===== src/rtl/pc_img_loader.sv =====
// Receives an RGB565 image over a UART byte stream (0xAA 0x55 header, then
// MSB-first pixel pairs) and writes each pixel into a frame buffer.
module pc_img_loader #(
    parameter int IMG_WIDTH      = 176,
    parameter int IMG_HEIGHT     = 240,
    parameter int ADDR_WIDTH     = $clog2(IMG_WIDTH*IMG_HEIGHT),
    parameter int TIMEOUT_CYCLES = 1_000_000
) (
    input  logic                  clk,
    input  logic                  reset,
    input  logic [7:0]            rx_data,
    input  logic                  rx_valid,
    input  logic                  abort,
    output logic                  pc_img_fb_we,
    output logic [ADDR_WIDTH-1:0] pc_img_fb_wAddr,
    output logic [15:0]           pc_img_fb_wData,
    output logic                  load_busy,
    output logic                  load_done,
    output logic                  load_err
);

    localparam int NUM_PIX = IMG_WIDTH * IMG_HEIGHT;
    localparam int TMO_W   = (TIMEOUT_CYCLES > 1) ? $clog2(TIMEOUT_CYCLES) : 1;
    localparam logic [ADDR_WIDTH-1:0] LAST_ADDR = ADDR_WIDTH'(NUM_PIX - 1);
    localparam logic [TMO_W-1:0]      TMO_LAST  = TMO_W'(TIMEOUT_CYCLES - 1);

    typedef enum logic [2:0] {IDLE, SYNC, PIX_HI, PIX_LO, DONE} state_t;

    state_t                r_state;
    logic [7:0]            r_hi;
    logic [ADDR_WIDTH-1:0] r_pixCnt;
    logic [TMO_W-1:0]      r_tmoCnt;
    logic                  r_we;
    logic [ADDR_WIDTH-1:0] r_wAddr;
    logic [15:0]           r_wData;
    logic                  r_busy;
    logic                  r_done;
    logic                  r_err;

    logic w_payload;
    logic w_timeout;

    assign w_payload = (r_state == PIX_HI) || (r_state == PIX_LO);
    assign w_timeout = !rx_valid && (r_tmoCnt == TMO_LAST);

    always_ff @(posedge clk or negedge reset) begin
        if (!reset) begin
            r_state  <= IDLE;
            r_hi     <= '0;
            r_pixCnt <= '0;
            r_tmoCnt <= '0;
            r_we     <= 1'b0;
            r_wAddr  <= '0;
            r_wData  <= '0;
            r_busy   <= 1'b0;
            r_done   <= 1'b0;
            r_err    <= 1'b0;
        end else begin
            r_we   <= 1'b0;
            r_done <= 1'b0;
            r_err  <= 1'b0;
            // Abort wins over a coincident byte; either abort or a stalled
            // link drops the load, leaving already written pixels in place.
            if (w_payload && (abort || w_timeout)) begin
                r_err   <= 1'b1;
                r_busy  <= 1'b0;
                r_state <= IDLE;
            end else begin
                case (r_state)
                    IDLE: begin
                        if (rx_valid && !abort && rx_data == 8'hAA) begin
                            r_state <= SYNC;
                        end
                    end
                    SYNC: begin
                        if (abort) begin
                            r_state <= IDLE;
                        end else if (rx_valid) begin
                            if (rx_data == 8'h55) begin
                                r_state  <= PIX_HI;
                                r_pixCnt <= '0;
                                r_tmoCnt <= '0;
                                r_busy   <= 1'b1;
                            end else if (rx_data != 8'hAA) begin
                                r_state <= IDLE;
                            end
                        end
                    end
                    PIX_HI: begin
                        if (rx_valid) begin
                            r_hi     <= rx_data;
                            r_tmoCnt <= '0;
                            r_state  <= PIX_LO;
                        end else begin
                            r_tmoCnt <= r_tmoCnt + 1'b1;
                        end
                    end
                    PIX_LO: begin
                        if (rx_valid) begin
                            r_we     <= 1'b1;
                            r_wAddr  <= r_pixCnt;
                            r_wData  <= {r_hi, rx_data};
                            r_tmoCnt <= '0;
                            r_pixCnt <= r_pixCnt + 1'b1;
                            r_state  <= (r_pixCnt == LAST_ADDR) ? DONE : PIX_HI;
                        end else begin
                            r_tmoCnt <= r_tmoCnt + 1'b1;
                        end
                    end
                    DONE: begin
                        r_done  <= 1'b1;
                        r_busy  <= 1'b0;
                        r_state <= IDLE;
                    end
                    default: begin
                        r_busy  <= 1'b0;
                        r_state <= IDLE;
                    end
                endcase
            end
        end
    end

    assign pc_img_fb_we    = r_we;
    assign pc_img_fb_wAddr = r_wAddr;
    assign pc_img_fb_wData = r_wData;
    assign load_busy       = r_busy;
    assign load_done       = r_done;
    assign load_err        = r_err;

endmodule


===== config.mk =====
export PLATFORM = ihp-sg13g2
export DESIGN_NAME = pc_img_loader
export DESIGN_NICKNAME = d
export VERILOG_FILES = /design/src/rtl/pc_img_loader.sv
export SDC_FILE = /design/constraint.sdc
export NUM_CORES = 1
export LEC_CHECK = 0
export ABC_CLOCK_PERIOD_IN_PS = 2070
export BUFFER_PORTS_ARGS = -buffer_cell sg13g2_buf_2
export CELL_PAD_IN_SITES_DETAIL_PLACEMENT = 1
export CELL_PAD_IN_SITES_GLOBAL_PLACEMENT = 1
export CORE_UTILIZATION = 40
export CTS_BUF_LIST = sg13g2_buf_16
export CTS_CLUSTER_SIZE = 5
export DETAILED_ROUTE_END_ITERATION = 8
export GPL_ROUTABILITY_DRIVEN = 1
export HOLD_SLACK_MARGIN = 0.15
export PLACE_DENSITY = 0.74
export SETUP_SLACK_MARGIN = 0.3
export SLEW_MARGIN = 30
export SYNTH_ARGS = -nofsm -noshare
export SYNTH_HDL_FRONTEND = slang
export SYNTH_SLANG_ARGS = --single-unit

===== constraint.sdc =====
create_clock -name clk -period 2.07 [get_ports clk]
set_clock_uncertainty 0.1 [all_clocks]
set_input_delay 0.414 -clock clk [delete_from_list [all_inputs] [get_ports clk]]
set_output_delay 0.414 -clock clk [all_outputs]
set_load 0.1 [all_outputs]

===== ihp-sg13g2_excerpts/config.mk =====
# Excerpt of ihp-sg13g2/config.mk
# A value set with ?= is a default, which the design's own settings replace.
export DONT_USE_CELLS += \
sg13g2_lgcp_1 \
sg13g2_sighold \
sg13g2_slgcp_1 \
sg13g2_dfrbp_2
export MIN_ROUTING_LAYER    ?= Metal2
export MAX_ROUTING_LAYER    ?= Metal5

===== ihp-sg13g2_excerpts/tech.lef =====
# Excerpt of ihp-sg13g2/lef/sg13g2_tech.lef
LAYER Metal2
  TYPE ROUTING ;
  DIRECTION VERTICAL ;
  PITCH 0.48 ;
  WIDTH 0.20 ;
END Metal2
LAYER Metal3
  TYPE ROUTING ;
  DIRECTION HORIZONTAL ;
  PITCH 0.42 ;
  WIDTH 0.20 ;
END Metal3
LAYER Metal4
  TYPE ROUTING ;
  DIRECTION VERTICAL ;
  PITCH 0.48 ;
  WIDTH 0.20 ;
END Metal4
LAYER Metal5
  TYPE ROUTING ;
  DIRECTION HORIZONTAL ;
  PITCH 0.42 ;
  WIDTH 0.20 ;
END Metal5
# Excerpt of ihp-sg13g2/lef/sg13g2_stdcell.lef
SITE CoreSite
  CLASS CORE ;
  SIZE 0.48 BY 3.78 ;
END CoreSite

===== ihp-sg13g2_excerpts/setRC.tcl =====
# Excerpt of ihp-sg13g2/setRC.tcl
# Resistance in kohm and capacitance in pF, per um of wire. Final timing uses extracted values instead.
set_layer_rc -layer Metal2 -resistance 2.53519E-03 -capacitance 1.69121E-04
set_layer_rc -layer Metal3 -resistance 1.54329E-03 -capacitance 1.82832E-04
set_layer_rc -layer Metal4 -resistance 6.31424E-04 -capacitance 1.66454E-04
set_layer_rc -layer Metal5 -resistance 6.84051E-04 -capacitance 8.57431E-05
set_wire_rc -signal -resistance 2.07259E-03 -capacitance 1.73072E-04
set_wire_rc -clock -resistance 2.48603E-03 -capacitance 1.44812E-04

===== ihp-sg13g2_excerpts/cells.lib =====
/* Excerpt of the cell library that the flow read, with its values unchanged. It holds, for a
   selection of cell families, the type with the most total area after synthesis of the first run.
   Some cells of the worst setup path after layout of the first run are included. Some of that
   path's arcs have their delay table, in full. Of an arc's conditions, only those that set its
   delay on the path are kept. Further tables are examples, with their first few index points only.
   Other cells, attributes and tables are omitted. */
/* ihp-sg13g2/lib/sg13g2_stdcell_typ_1p20V_25C.lib */
library (sg13g2_stdcell_typ_1p20V_25C) {
  delay_model : table_lookup;
  capacitive_load_unit (1,pf);
  leakage_power_unit : "1pW";
  time_unit : "1ns";
  voltage_unit : "1V";
  nom_temperature : 25;
  nom_voltage : 1.2;
  operating_conditions (sg13g2_stdcell_typ_1p20V_25C) {
    process : 1;
    temperature : 25;
    voltage : 1.2;
  }
  power_lut_template (POWER_7x7ds1) {
    variable_1 : input_transition_time;
    variable_2 : total_output_net_capacitance;
  }
  lu_table_template (TIMING_DELAY_7x7ds1) {
    variable_1 : input_net_transition;
    variable_2 : total_output_net_capacitance;
  }
  power_lut_template (passive_POWER_7x1ds1) {
    variable_1 : input_transition_time;
  }
  cell (sg13g2_a21oi_1) {
    area : 9.072;
    cell_leakage_power : 114.477;
    pin (Y) {
      direction : "output";
      function : "!((A1*A2)+B1)";
    }
    pin (A1) {
      direction : "input";
      capacitance : 0.00301392;
    }
    pin (A2) {
      direction : "input";
      capacitance : 0.00304949;
    }
    pin (B1) {
      direction : "input";
      capacitance : 0.00287829;
    }
  }
  cell (sg13g2_buf_2) {
    area : 9.072;
    pin (X) {
      direction : "output";
      function : "A";
      timing () {
        related_pin : "A";
        timing_sense : positive_unate;
        timing_type : combinational;
        cell_fall (TIMING_DELAY_7x7ds1) {
          index_1 ("0.0186, 0.0966, 0.174, 0.3294, 0.6408, 1.263, 2.5074");
          index_2 ("0.001, 0.0468, 0.078, 0.1296, 0.216, 0.36, 0.6");
          values ( \
            "0.0610477, 0.122568, 0.157706, 0.215185, 0.311077, 0.470558, 0.736255", \
            "0.0973287, 0.160149, 0.195372, 0.252816, 0.348678, 0.508213, 0.773823", \
            "0.121182, 0.185907, 0.221283, 0.278717, 0.374545, 0.533945, 0.799671", \
            "0.154834, 0.224317, 0.259635, 0.317004, 0.4127, 0.572011, 0.837483", \
            "0.200369, 0.278554, 0.314848, 0.371552, 0.466412, 0.625818, 0.890958", \
            "0.25536, 0.348347, 0.386094, 0.442896, 0.537948, 0.696205, 0.961124", \
            "0.323575, 0.436744, 0.478766, 0.539276, 0.635419, 0.794093, 1.05872" \
          );
        }
      }
    }
    pin (A) {
      direction : "input";
      capacitance : 0.00261926;
    }
  }
  cell (sg13g2_dfrbpq_1) {
    area : 48.9888;
    cell_leakage_power : 510.516;
    pin (Q) {
      direction : "output";
      function : "IQ";
    }
    pin (CLK) {
      direction : "input";
      capacitance : 0.00276968;
      internal_power () {
        rise_power (passive_POWER_7x1ds1) {
          index_1 ("0.0186, 0.0966, 0.174");
          values ( \
            "0.0110468, 0.0106605, 0.0106869" \
          );
        }
      }
    }
    pin (D) {
      direction : "input";
      capacitance : 0.00141962;
    }
    pin (RESET_B) {
      direction : "input";
      capacitance : 0.00508666;
    }
    ff (IQ,IQN) {
      clear : "RESET_B'";
      clocked_on : "CLK";
      next_state : "D";
    }
  }
  cell (sg13g2_mux2_1) {
    area : 18.144;
    cell_leakage_power : 246.339;
    pin (X) {
      direction : "output";
      function : "(!S*A0)+(S*A1)";
      timing () {
        related_pin : "S";
        timing_sense : negative_unate;
        timing_type : combinational;
        when : "(A0 * !A1)";
        cell_fall (TIMING_DELAY_7x7ds1) {
          index_1 ("0.0186, 0.0966, 0.174, 0.3294, 0.6408, 1.263, 2.5074");
          index_2 ("0.001, 0.0234, 0.039, 0.0648, 0.108, 0.18, 0.3");
          values ( \
            "0.138607, 0.204684, 0.240811, 0.299048, 0.395457, 0.555442, 0.821987", \
            "0.171992, 0.237997, 0.274246, 0.332492, 0.428918, 0.58914, 0.855724", \
            "0.193266, 0.259153, 0.295551, 0.353757, 0.450214, 0.610351, 0.876965", \
            "0.223782, 0.289763, 0.326061, 0.384371, 0.480781, 0.640974, 0.90745", \
            "0.268417, 0.334422, 0.370815, 0.429111, 0.525507, 0.685743, 0.952196", \
            "0.330238, 0.396961, 0.433315, 0.491585, 0.588106, 0.748273, 1.01484", \
            "0.412935, 0.481315, 0.517845, 0.576458, 0.672935, 0.833431, 1.0999" \
          );
        }
      }
      internal_power () {
        related_pin : "S";
        rise_power (POWER_7x7ds1) {
          index_1 ("0.0186, 0.0966, 0.174");
          index_2 ("0.001, 0.0234");
          values ( \
            "0.00907677, 0.00945737", \
            "0.00898543, 0.00934673", \
            "0.00895423, 0.00924473" \
          );
        }
      }
    }
    pin (A0) {
      direction : "input";
      capacitance : 0.00278055;
    }
    pin (A1) {
      direction : "input";
      capacitance : 0.00288461;
    }
    pin (S) {
      direction : "input";
      capacitance : 0.00505031;
    }
  }
  cell (sg13g2_nand2_1) {
    area : 7.2576;
    cell_leakage_power : 81.2456;
    pin (Y) {
      direction : "output";
      function : "!(A*B)";
    }
    pin (A) {
      direction : "input";
      capacitance : 0.00288593;
    }
    pin (B) {
      direction : "input";
      capacitance : 0.00297812;
    }
  }
  cell (sg13g2_o21ai_1) {
    area : 9.072;
    cell_leakage_power : 126.64;
    pin (Y) {
      direction : "output";
      function : "!((A1+A2)*B1)";
    }
    pin (A1) {
      direction : "input";
      capacitance : 0.00337155;
    }
    pin (A2) {
      direction : "input";
      capacitance : 0.0033406;
    }
    pin (B1) {
      direction : "input";
      capacitance : 0.00320963;
    }
  }
}

---- Yosys cells after proc, flatten, opt, wreduce, memory -nomap -nowiden ----
Index checks and enable logic that the tools add are counted.
operators by class
  bitwise operators ....................... 1
  mux-type cells .......................... 31
  reduce and logical (&&, ||, !) cells .... 19
  eq/ne operators ......................... 22
  add/subtract/negate cells ............... 2
operators with widths
  operator                                                count
  2-to-1 mux 20 bit                                       4
  2-to-1 mux 16 bit                                       4
  case mux 20 bit (2 select lines)                        1
  case mux 16 bit (2 select lines)                        1
  2-to-1 mux 3 bit                                        9
  adder 20 x 1 -> 20 bit (second input constant)          1
  == test 20 bit (second input constant)                  1
  adder 16 x 1 -> 16 bit (second input constant)          1
  == test 16 bit (second input constant)                  1
  inequality test 3 bit (second input constant)           4
  case mux 3 bit (4 select lines)                         1
  2-to-1 mux 1 bit                                        10
  AND reduction 5 bit                                     2
  == test 8 x 7 -> 1 bit (second input constant)          1
  == test 8 bit (second input constant)                   1
  inequality test 2 bit (second input constant)           4
  inequality test 8 bit (second input constant)           1
  == test 3 x 2 -> 1 bit (second input constant)          2
  inequality test 3 x 2 -> 1 bit (second input constant)  2
  AND reduction 3 bit                                     2
  AND reduction 6 bit                                     1
  inequality test 5 bit (second input constant)           1
  logical AND 1 bit                                       4
  inequality test 4 bit (second input constant)           1
  12 further kinds                                        15
storage, ports and cells
  output and inout bits ................... 36
  flip-flop bits (word level) ............. 83
  word-level logic and storage cells ...... 85
  input bits .............................. 12

---- Logic depth before layout (Yosys ltp) ----
Gate-level depths: netlist of the first run.
  depth after elaboration ................. 7
  mapped depth ............................ 9
  gate-level depth less buffers ........... 6

---- Worst setup path after synthesis of the first run ----
Ideal clock, no wire load.
  kind .................................... in2reg
  start ................................... in rx_valid
  end ..................................... reg r_wAddr[0] (netlist: pc_img_fb_wAddr[0])
  arrival time ............................ 1372 ps
  stages .................................. 9
  slack ................................... 471 ps
  buffers on the path ..................... 3
  data required time ...................... 1843 ps
  library setup time ...................... 127 ps
  path through ............................ nand2b_1 > or4_1 > or3_1 > nand3_1 > buf_1 > buf_4 > buf_4 > nand2_1 > o21ai_1
between the ends
  longest elaborated chain between the ends .. 6
ends and longest elaborated chain
  what                                    RTL line  text
  start: declaration                      12        input logic rx_valid,
  zero test 1 bit                         44        assign w_timeout = !rx_valid && (r_tmoCnt == TMO_LAST);
  logical AND 1 bit                       44
  logical OR 1 bit                        64        if (w_payload && (abort || w_timeout)) begin
  logical AND 1 bit                       64
  NOT 1 bit (no source line)              --
  AND reduction 3 bit (no source line) *  --
  end signal: assignment                  101       r_wAddr <= r_pixCnt;
  end: declaration                        34        logic [ADDR_WIDTH-1:0] r_wAddr;
Mark *: on every way between the ends. The rest lies on a longest branch, timed or not.
A chain may end at the register's enable or synchronous reset.

---- Final worst setup path of the first run ----
  start ................................... in rx_valid
  end ..................................... reg r_wData[7] (netlist: pc_img_fb_wData[7])
between the ends
  longest elaborated chain between the ends .. 6
ends and longest elaborated chain
  what                                    RTL line  text
  zero test 1 bit                         44
  logical AND 1 bit                       44
  logical OR 1 bit                        64
  logical AND 1 bit                       64
  NOT 1 bit (no source line)              --
  AND reduction 3 bit (no source line) *  --
  end signal: assignment                  102       r_wData <= {r_hi, rx_data};
  end: declaration                        35        logic [15:0] r_wData;
Marked as above.

---- Use of the excerpt's cells after synthesis of the first run ----
cells by type
  cell              count  area of all instances (um^2)
  dfrbpq_1          83     4066.1
  mux2_1            34     616.9
  o21ai_1           59     535.2
  a21oi_1           28     254.0
  nand2_1           33     239.5
  buf_2             5      45.4
  other types (26)  139    1393.4
  total             381    7150.5

---- Slew, load and delay along the final worst setup path of the first run ----
Loads are pin plus wire capacitance. Wire resistance can move a delay away from a plain table lookup.
start of the path
  kind .................................... in2reg
  arrival at the input port ............... 0.4140 ns
arc by arc
  cell      pins      edge in and out  wire delay to the input (ns)  input transition (ns)  fanout  load capacitance (pF)  cell delay (ns)
  buf_2     A -> X    fall -> fall     0.0002                        0.0003                 5       0.0212                 0.0794
  nand2b_1  A_N -> Y  fall -> fall     0.0001                        0.0438                 1       0.0033                 0.0828
  or4_1     A -> X    fall -> fall     0.0000                        0.0406                 3       0.0119                 0.2361
  or3_1     A -> X    fall -> fall     0.0001                        0.0696                 5       0.0224                 0.2221
  nand3_1   A -> Y    fall -> rise     0.0003                        0.0982                 2       0.0080                 0.0755
  buf_1     A -> X    rise -> rise     0.0001                        0.0635                 6       0.0342                 0.1647
  buf_2     A -> X    rise -> rise     0.0005                        0.1448                 8       0.0553                 0.1921
  mux2_1    S -> X    rise -> fall     0.0003                        0.1198                 1       0.0041                 0.1875
end of the path
  arrival time ............................ 1.6559 ns
  data required time ...................... 2.0648 ns
  slack ................................... 0.4089 ns

==> results of run 1 <==
metal layers:
metal	global-route usage, %	up-vias	wire length (um)	share of wire (%)
Metal4	0	2	84	0.61
Metal1	-	1632	-	-
Metal5	0	-	7	0.051
Metal2	17.5	1496	7720	56
Metal3	10.3	19	5970	43
cell type report:
cell class              count  area [um^2]
clock buffers              17          771
clock inverters            13         70.8
fillers                  1159         9040
inverters                  11         61.7
multi-input cells         272         2870
flip-flops and latches     83         4070
repair buffers             92          778
cell usage after synthesis:
cell	number
nand3_1	14
a21oi_1	28
inv_1	10
and4_2	1
nor2_1	24
nand3b_1	6
nor2b_1	2
or3_2	1
or2_1	2
nor4_1	7
nor3_1	5
or3_1	8
and4_1	3
a21o_1	6
nand2b_1	8
nor4_2	1
buf_2	5
and3_1	3
and2_1	8
inv_2	1
dfrbpq_1	83
nor3_2	1
a22oi_1	2
nand4_1	10
nor2_2	1
buf_4	5
xnor2_1	4
o21ai_1	59
or4_1	1
buf_1	5
nand2_1	33
mux2_1	34
worst max-delay path by stage:
stage                     from                  to  slack [ns]  depth (start not counted)
finish                rx_valid  pc_img_fb_wData[7]        0.41                          8
global route        rx_data[4]         r_pixCnt[1]        0.31                          9
CTS                   rx_valid        r_tmoCnt[19]        0.39                          9
detailed placement    rx_valid        r_tmoCnt[19]        0.18                          9
global placement      rx_valid  pc_img_fb_wData[7]        0.23                          8
floorplan             rx_valid  pc_img_fb_wAddr[0]        0.47                          9
cells by family (layout without fill, tap and decap cells):
kind of cell           Yosys count  count (layout)  synth area share [%]
buffers and inverters           26             133                  3.02
AND/OR/NAND/NOR                139             139                  18.3
XOR/XNOR                         4               4                 0.812
flip-flops                      83              83                  56.9
multiplexers                    34              34                  8.63
AO/OA/AOI/OAI                   95              95                  12.4
state kept, by name, summed over array words and instances, names as in the netlist:
signal           count
pc_img_fb_we         1
load_done            1
pc_img_fb_wData     16
pc_img_fb_wAddr     16
r_hi                 8
load_busy            1
r_tmoCnt            20
r_state              3
r_pixCnt            16
load_err             1
worst max-delay path, cell delays in order:
cell,delay (ns)
buf_2,0.08
nand2b_1,0.08
or4_1,0.24
or3_1,0.22
nand3_1,0.08
buf_1,0.16
buf_2,0.19
mux2_1,0.19
timing repair:
| item | CTS | global route |
|---|---|---|
| setup buffers | 0 | 3 |
| setup endpoints to repair | 0 | 9 |
| resized for setup | 0 | 2 |
power by group through the flow:
stage / Combinational, mW / Clock, mW / Sequential, mW
CTS: 0.117 / 1.76 / 2.21
detailed placement: 0.117 / 0 / 2.23
global route: 0.126 / 1.83 / 2.22
floorplan: 0.0256 / 0 / 2.26
finish: 0.116 / 1.74 / 2.21
global placement: 0.113 / 0 / 2.23
cells in the final DEF (no fill, tap or decap), drive strengths merged, types with 10 or more instances in the layout:
master,netlist,routed
o21ai,59,59
nand4,10,10
nor2,25,25
buf,15,109
dfrbpq,83,83
mux2,34,34
inv,11,24
nand2,33,33
a21oi,28,28
nand3,14,14
per-stage QoR:
stage | area [um^2] | power (mW) | setup slack, ns | cells | hold slack (ns)
after floorplan | 7150 | 2.29 | 0.471 | 381 | 0.177
after detailed placement | 7740 | 2.35 | 0.175 | 455 | 0.183
after CTS | 8580 | 4.09 | 0.394 | 485 | 0.191
after global placement | 7740 | 2.34 | 0.234 | 455 | 0.174
after global routing | 8620 | 4.17 | 0.313 | 488 | 0.208
final | 8620 | 4.07 | 0.409 | 488 | 0.185
==> results by group, run 1 <==
Run status
  • Status: complete, but fails checks
  • Failing checks: fanout limit

CTS
  • TritonCTS Buffers: 17
  • Clock sink count: 83
  • Clock tree root driver cell: buf_16
  • Latest clock arrival within the worst-skew pair: 0.21 ns
  • Clock-pin slew on the worst setup and hold paths: 0.02 ns
  • Hold Buf Count CTS: 0
  • Clock Path Buffers: 2
  • CTS tree: built
  • CTS H-tree lvls: 4

Floorplan
  • Die Wd: 169 um
  • # rows: 35
  • Core ar.: 17700 um^2
  • Die span in y: 169 um
  • Well Taps: 0
  • Die Footprint: 28500 um^2
  • I/O pin count: 48
  • Initial core utilization: 40.5%

Placement
  • Post-DP HPWL: 10.5 mm
  • Routability congestion estimate: 0.442
  • Port Buffers: 47

Worst setup path
  • Crit Path Max Fanout: 8
  • Worst Path Required: 2.06 ns
  • R2R Setup Slk: 0.42 ns
  • R2R cell count: 7
  • Critical path type: in -> reg
  • Critical Path AT: 1.66 ns
  • Reg2reg start: r_tmoCnt[8]
  • Startpoint type of the worst setup path: primary input
  • Reg2reg end: pc_img_fb_wData[7]
  • Worst Setup End Kind: flop

STA
  • RSZ-0062 raised after global routing: false
  • Setup TNS: 0 ns
  • Fmax: 602 MHz
  • # setup viols final: 0
  • Worst slew margin relative to its limit: 87.1%
  • Tcrit/Tclk final: 80.2%
  • Pins over their fanout limit: 1
  • Max-slew violation count: 0
  • Actual slew at the worst max-slew pin: 0.323 ns
  • Final min period: 1.66 ns
  • Total count of hold-check failures in the final report: 0

Cells and area
  • Number of nets in the final layout: 489
  • Area Growth Syn to Fin: 20.5%
  • Antenna cells: 0
  • Final Core Density: 48.8%
  • Layout cell share with drive strength beyond 1: 16.2%

Power
  • Total power divided by cell area: 472 nW/um^2
  • Clock network fraction of total power: 42.7%
  • Max VDD drop: 0.00820 V
  • P_sw: 0.631 mW
  • Switching Fraction: 15.5%
  • Seq pwr share: 54.5%
  • Comb power frac: 2.9%
  • Int Pwr: 3.44 mW
  • Leak: 573 nW

Logic synthesis
  • Synth area leaders: dfrbpq_1, mux2_1, o21ai_1, a21oi_1, nand2_1
  • Synth area leader: dfrbpq_1
  • Ys Warns: 1
  • Post-synthesis instance area: 7150 um^2
  • Seq/Total Area, Yosys: 56.9%
  • Syn Nets: 393
  • Yosys top cell area share: 56.9%
  • Mean Syn Cell Area: 18.8 um^2
  • Yosys cell types: 32
  • Cells after Synth: 381
  • Number of synthesized register bits: 83

Global routing
  • Total grt overflow: 0
  • Initial antenna violation count: 0
  • Global Route Usage Sum: 6.73%
  • First-pass GRT wire length: 22.1 mm
  • Vias in the first global route: 3348
  • Largest net degree at the start of global routing: 17

Worst hold path
  • Hold EP: pc_img_fb_wAddr[10]
  • Hold Startpoint: pc_img_fb_wAddr[10]
  • Worst min path class: reg -> reg
  • Hold Path Cell Cnt: 2

Route
  • Via density: 6.45
  • Vias post-DR: 3149
  • TritonRoute pass-1 iters: 4
  • Routed WL: 13.8 mm
  • Avg WL per Cell: 28.2 um
  • Post-route ant nets: 0
  • 1st-iter DRT viols: 171
  • DRC errors left: 0

Run
  • Max-cap violation count: 0
Power figures use the tool's default switching activity.
==> inputs of run 2 (changes only) <==
--- a/config.mk
+++ b/config.mk
@@ -5,7 +5,7 @@
 export SDC_FILE = /design/constraint.sdc
 export NUM_CORES = 1
 export LEC_CHECK = 0
-export ABC_CLOCK_PERIOD_IN_PS = 2070
+export ABC_CLOCK_PERIOD_IN_PS = 1500
 export BUFFER_PORTS_ARGS = -buffer_cell sg13g2_buf_2
 export CELL_PAD_IN_SITES_DETAIL_PLACEMENT = 1
 export CELL_PAD_IN_SITES_GLOBAL_PLACEMENT = 1
@@ -15,7 +15,7 @@
 export DETAILED_ROUTE_END_ITERATION = 8
 export GPL_ROUTABILITY_DRIVEN = 1
 export HOLD_SLACK_MARGIN = 0.15
-export PLACE_DENSITY = 0.74
+export PLACE_DENSITY = 0.77
 export SETUP_SLACK_MARGIN = 0.3
 export SLEW_MARGIN = 30
 export SYNTH_ARGS = -nofsm -noshare
==> constraint.sdc (replaced) <==
create_clock -name clk -period 1.5 [get_ports clk]
set_clock_uncertainty 0.1 [all_clocks]
set_input_delay 0.3 -clock clk [delete_from_list [all_inputs] [get_ports clk]]
set_output_delay 0.3 -clock clk [all_outputs]
set_load 0.1 [all_outputs]
==> run 2 against run 1 <==
Effect of this change: the run ends with fanout limit, setup timing unresolved; clock power grew 40%; largest power group unchanged; critical path depth grew 2; sequential share of layout area fell by 5.2 points; power is 40% higher; global-route usage is 1.2 points higher; first-iteration DRC count grew 14%; combinational power is 55% higher.
==> results by group, run 2 (synthesis results as in run 1) <==
STA
  • RSZ-0062 raised after global routing: true
  • Total count of hold-check failures in the final report: 0
  • Pins over their fanout limit: 1
  • # setup viols final: 1
  • Worst slew margin relative to its limit: 90.9%
  • Final min period: 1.52 ns
  • Fmax: 656 MHz
  • Setup ws final: -0.0247 ns
  • Max-slew violation count: 0
  • Actual slew at the worst max-slew pin: 0.227 ns
  • Tcrit/Tclk final: 102%

Power
  • Leak: 515 nW
  • Max VDD drop: 0.00529 V
  • Total power divided by cell area: 582 nW/um^2

Route
  • 1st-iter DRT viols: 195
  • DRC errors left: 0
  • Post-route ant nets: 0
  • TritonRoute pass-1 iters: 4
  • Routed WL: 16.8 mm
  • Vias post-DR: 3520
  • Avg WL per Cell: 30.7 um
  • Via density: 6.42

Global routing
  • Largest net degree at the start of global routing: 17
  • Total grt overflow: 0
  • Initial antenna violation count: 0
  • Vias in the first global route: 3589
  • First-pass GRT wire length: 25.6 mm
  • Global Route Usage Sum: 7.91%

Floorplan
  • Die Footprint: 28500 um^2
  • Core ar.: 17700 um^2
  • Die Wd: 169 um
  • I/O pin count: 48
  • # rows: 35
  • Die span in y: 169 um
  • Well Taps: 0
  • Initial core utilization: 40.5%

Run status
  • Status: complete, but fails checks
  • Failing checks: fanout limit, setup timing

Worst setup path
  • Critical path type: reg -> reg
  • Crit Path Max Fanout: 8
  • CP max stage delay: 0.19 ns
  • Most used cell, CP: o21ai_1
  • Buf/Inv on CP: 4
  • Critical Path AT: 1.48 ns
  • Worst Path Required: 1.45 ns
  • Critical path's top delay family: simple AND/OR/NAND/NOR gates
  • Startpoint type of the worst setup path: flop
  • Worst Setup End Kind: flop
  • Slowest CP cell: dfrbpq_2
  • CP Cell Sequence: nor2b_2, nand4_1, buf_1, or3_1, buf_2, a21oi_2, buf_8, buf_16, o21ai_1, o21ai_1

Placement
  • Routability congestion estimate: 0.450
  • Pre-CTS WS: -0.0670 ns
  • Post-DP HPWL: 10.9 mm
  • # placed instances: 484
  • Port Buffers: 47

Cells and area
  • Footprint of the multi-input gates: 2990 um^2
  • Fillers: 1106
  • Most frequent cells in the layout: dfrbpq_1, buf_1, buf_2
  • Antenna cells: 0
  • Register area: 4090 um^2
  • Number of nets in the final layout: 547
  • Top reg by flops: r_tmoCnt
  • Layout cell share with drive strength beyond 1: 28.1%
  • Commonest non-fill, non-tap cell in the layout: dfrbpq_1
  • Final non-filler cell total: 548
  • Largest register FFs: 20
  • Area Growth Syn to Fin: 36.3%

CTS
  • Latest clock arrival within the worst-skew pair: 0.22 ns
  • Clock tree root driver cell: buf_16
  • CTS tree: built
  • CTS H-tree lvls: 4
  • Clock sink count: 83
  • Clock-pin slew on the worst setup and hold paths: 0.03 ns
  • Clock Path Buffers: 2
  • Hold Buf Count CTS: 0
  • TritonCTS Buffers: 17

Run
  • Max-cap violation count: 0

Worst hold path
  • Worst min path class: reg -> reg
## run 2: worst paths after layout
kind	from	end	slack, ns	depth (start not counted)
setup / recovery	r_tmoCnt[9]	r_tmoCnt[1]	-0.02	10
setup reg to reg	r_tmoCnt[9]	r_tmoCnt[1]	-0.02	10
hold / removal	pc_img_fb_wAddr[10]	pc_img_fb_wAddr[10]	0.19	2
min in group asynchronous	reset	pc_img_fb_wAddr[14]	0.24	1
hold reg to reg	pc_img_fb_wAddr[10]	pc_img_fb_wAddr[10]	0.19	2
max in group asynchronous	reset	r_tmoCnt[6]	0.68	3
## run 2: final cells by class
type,count,share of cell area (%)
flip-flops and latches,83,42.0
multi-input cells,272,30.7
repair buffers,150,17.9
clock buffers,17,7.91
clock inverters,15,0.838
inverters,11,0.689
## run 2: metal layers
layer	up-vias	routed length, um	global-route usage, %	share of wire [%]
Metal5	-	0	0	0
Metal4	0	612	0.0481	3.6
Metal3	105	6530	11.0	39
Metal2	1650	9670	21.9	58
Metal1	1765	-	-	-
## run 2: power by group
part / internal (mW) / total, mW / switching (mW)
logic: 0.0535 / 0.180 / 0.126
clock network: 1.66 / 2.43 / 0.767
registers: 3.04 / 3.06 / 0.0195
## run 2: timing repair
action	4_1_cts	5_1_grt
resized for setup	37	37
endpoints found under the setup margin	82	82
pin swaps	25	29
setup buffers	22	10
## run 2: worst register-to-register path: stages, from the launching register on
cell	delay, ns
dfrbpq_2	0.19
nor2b_2	0.12
nand4_1	0.15
buf_1	0.11
or3_1	0.17
buf_2	0.09
a21oi_2	0.08
buf_8	0.12
buf_16	0.08
o21ai_1	0.08
o21ai_1	0.08
## run 2: through the flow
| stage | cell area [um^2] | power, mW | hold WS (ns) | utilization, % | setup TNS, ns |
|---|---|---|---|---|---|
| 2_1_floorplan | 7290 | 3.16 | 0.177 | - | 0 |
| 3_3_place_gp | 8190 | 3.25 | 0.175 | 46.4 | -0.134 |
| 3_5_place_dp | 8190 | 3.25 | 0.178 | 46.4 | -1.39 |
| 4_1_cts | 9480 | 5.68 | 0.185 | 53.7 | 0 |
| 5_1_grt | 9750 | 5.80 | 0.180 | 55.2 | -1.51 |
| 6_report | 9750 | 5.67 | 0.185 | 55.2 | -0.0247 |
==> inputs of run 3 (changes only) <==
--- a/config.mk
+++ b/config.mk
@@ -6,18 +6,19 @@
 export NUM_CORES = 1
 export LEC_CHECK = 0
 export ABC_CLOCK_PERIOD_IN_PS = 1500
-export BUFFER_PORTS_ARGS = -buffer_cell sg13g2_buf_2
 export CELL_PAD_IN_SITES_DETAIL_PLACEMENT = 1
 export CELL_PAD_IN_SITES_GLOBAL_PLACEMENT = 1
 export CORE_UTILIZATION = 40
 export CTS_BUF_LIST = sg13g2_buf_16
 export CTS_CLUSTER_SIZE = 5
 export DETAILED_ROUTE_END_ITERATION = 8
+export DONT_BUFFER_PORTS = 1
 export GPL_ROUTABILITY_DRIVEN = 1
 export HOLD_SLACK_MARGIN = 0.15
-export PLACE_DENSITY = 0.77
+export PLACE_DENSITY = 0.73
 export SETUP_SLACK_MARGIN = 0.3
 export SLEW_MARGIN = 30
 export SYNTH_ARGS = -nofsm -noshare
 export SYNTH_HDL_FRONTEND = slang
 export SYNTH_SLANG_ARGS = --single-unit
+export TNS_END_PERCENT = 50
==> run 3 against run 2 <==
Effect of this change: the flow finishes with violations (fanout limit); via count is 5.7% lower; flip-flop and latch count stayed put; critical path depth is 2 lower; maximum frequency is 6.0% higher; largest cell class unchanged; sequential power is 2% higher; register-to-register slack better by 0.09 ns; non-clock buffer count is 54 lower; largest power group unchanged; clock power hardly changed; count of clock-buffer cells in the layout stayed put; core utilization is 1.8 points lower.
==> results by group, run 3 (synthesis results as in run 1) <==
Worst setup path
  • Reg2reg start: r_tmoCnt[11]
  • Startpoint type of the worst setup path: flop
  • Worst Setup End Kind: flop
  • Reg2reg end: pc_img_fb_wData[3]
  • Crit Path Max Fanout: 8
  • R2R cell count: 8
  • R2R Setup Slk: 0.06 ns
  • Critical path type: reg -> reg
  • Critical Path AT: 1.43 ns
  • Worst Path Required: 1.49 ns

CTS
  • CTS tree: built
  • Clock Path Buffers: 2
  • Clock-pin slew on the worst setup and hold paths: 0.03 ns
  • Clock sink count: 83
  • Clock tree root driver cell: buf_16
  • TritonCTS Buffers: 17
  • Latest clock arrival within the worst-skew pair: 0.22 ns
  • CTS H-tree lvls: 4

Floorplan
  • I/O pin count: 48
  • Die span in y: 169 um
  • Die Footprint: 28500 um^2
  • # rows: 35
  • Initial core utilization: 40.5%
  • Die Wd: 169 um
  • Well Taps: 0
  • Core ar.: 17700 um^2

Global routing
  • Initial antenna violation count: 0
  • Vias in the first global route: 3397
  • Total grt overflow: 0
  • Global Route Usage Sum: 7.26%
  • First-pass GRT wire length: 23.5 mm
  • GR Metal4 Demand/Resource: 0.144%
  • Most Used Layer, Global Route: Metal2
  • Metal3 GRT Util: 10.8%
  • Largest net degree at the start of global routing: 84
  • Metal2 usage: 19.1%

STA
  • Actual slew at the worst max-slew pin: 0.473 ns
  • Tcrit/Tclk final: 95.9%
  • Fmax: 696 MHz
  • Max-slew violation count: 0
  • Final min period: 1.44 ns
  • # setup viols final: 0
  • Pins over their fanout limit: 1
  • RSZ-0062 raised after global routing: true
  • Total count of hold-check failures in the final report: 0
  • Worst slew margin relative to its limit: 81.1%

Cells and area
  • Area Growth Syn to Fin: 31.8%
  • Final Core Density: 53.4%
  • Antenna cells: 0
  • Most frequent cells in the layout: dfrbpq_1, o21ai_1, buf_1
  • Commonest non-fill, non-tap cell in the layout: dfrbpq_1
  • Fillers: 1077
  • Layout cell share with drive strength beyond 1: 23.9%
  • Top reg by flops: r_tmoCnt
  • Largest register FFs: 20
  • Number of nets in the final layout: 493
  • Fin area: 9430 um^2

Route
  • Metal3 WL: 6.61 mm
  • DRC errors left: 0
  • Routed WL: 15.7 mm
  • Via density: 6.72
  • Avg WL per Cell: 31.8 um
  • Metal2 WL: 8.58 mm
  • 1st-iter DRT viols: 160
  • TritonRoute pass-1 iters: 4
  • Post-route ant nets: 0
  • Vias post-DR: 3320
  • Routed wl Metal4: 533 um

Power
  • Total power divided by cell area: 595 nW/um^2
  • Leak: 542 nW
  • Max VDD drop: 0.0180 V

Run status
  • Failing checks: fanout limit
  • Status: complete, but fails checks

Placement
  • Port Buffers: 0
  • Post-DP Area: 7510 um^2
  • Post-DP HPWL: 9.65 mm
  • Routability congestion estimate: 0.452

Run
  • Max-cap violation count: 0

Worst hold path
  • Worst min path class: in -> async
-- run 3: worst max-delay path by stage --
stage | from | to | slack (ns) | cells past startpoint
final | r_tmoCnt[11] | pc_img_fb_wData[3] | 0.06 | 8
after global routing | r_pixCnt[1] | r_pixCnt[14] | -0.02 | 6
after CTS | r_tmoCnt[8] | pc_img_fb_wAddr[6] | 0.10 | 7
after detailed placement | r_tmoCnt[9] | r_tmoCnt[15] | -0.06 | 8
after global placement | r_tmoCnt[9] | r_tmoCnt[15] | -0.07 | 8
after floorplan | rx_valid | r_pixCnt[4] | 0.14 | 7
-- run 3: critical path: stages, from the launching register on --
cell      delay (ns)
dfrbpq_2        0.20
nor2_2          0.08
nand4_1         0.13
buf_2           0.12
or3_1           0.21
nand3_1         0.08
buf_8           0.13
buf_16          0.10
mux2_1          0.16
-- run 3: cell type report --
type                            count  area [um^2]  area share, %
Clock inverter                     15         81.6          0.866
Inverter                           11         67.1          0.712
Clock buffer                       17          771           8.18
Multi-Input combinational cell    272         3030           32.2
Sequential cell                    83         4100           43.5
Timing Repair Buffer               96         1380           14.6
-- run 3: report_power, final --
| part | internal (mW) | switching [mW] |
|---|---|---|
| combinational | 0.0472 | 0.0420 |
| clock | 1.66 | 0.744 |
| sequential | 3.04 | 0.0678 |
-- run 3: metal layers --
metal / part of all wire, % / vias to the layer above
Metal1: - / 1656
Metal4: 3.4 / 0
Metal3: 42 / 81
Metal5: 0 / -
Metal2: 55 / 1583
-- run 3: timing repair --
| item | CTS | global route |
|---|---|---|
| setup endpoints to repair | 82 | 82 |
| setup buffers | 13 | 30 |
| gates resized for setup | 41 | 50 |
| pin swaps | 29 | 54 |
| endpoints found under the hold margin | 17 | 10 |
| hold buffers | 9 | 2 |
-- run 3: per-stage QoR --
| step | TNS (ns) | std cells | total power [mW] | hold WS, ns | setup WS, ns |
|---|---|---|---|---|---|
| floorplan | 0 | 381 | 3.16 | 0.177 | 0.137 |
| CTS | 0 | 462 | 5.61 | 0.0954 | 0.104 |
| finish | 0 | 494 | 5.61 | 0.107 | 0.0622 |
| global route | -0.0162 | 494 | 5.74 | 0.104 | -0.0162 |
| detailed placement | -0.289 | 408 | 3.18 | 0.211 | -0.0645 |
| global placement | -0.365 | 408 | 3.18 | 0.200 | -0.0706 |
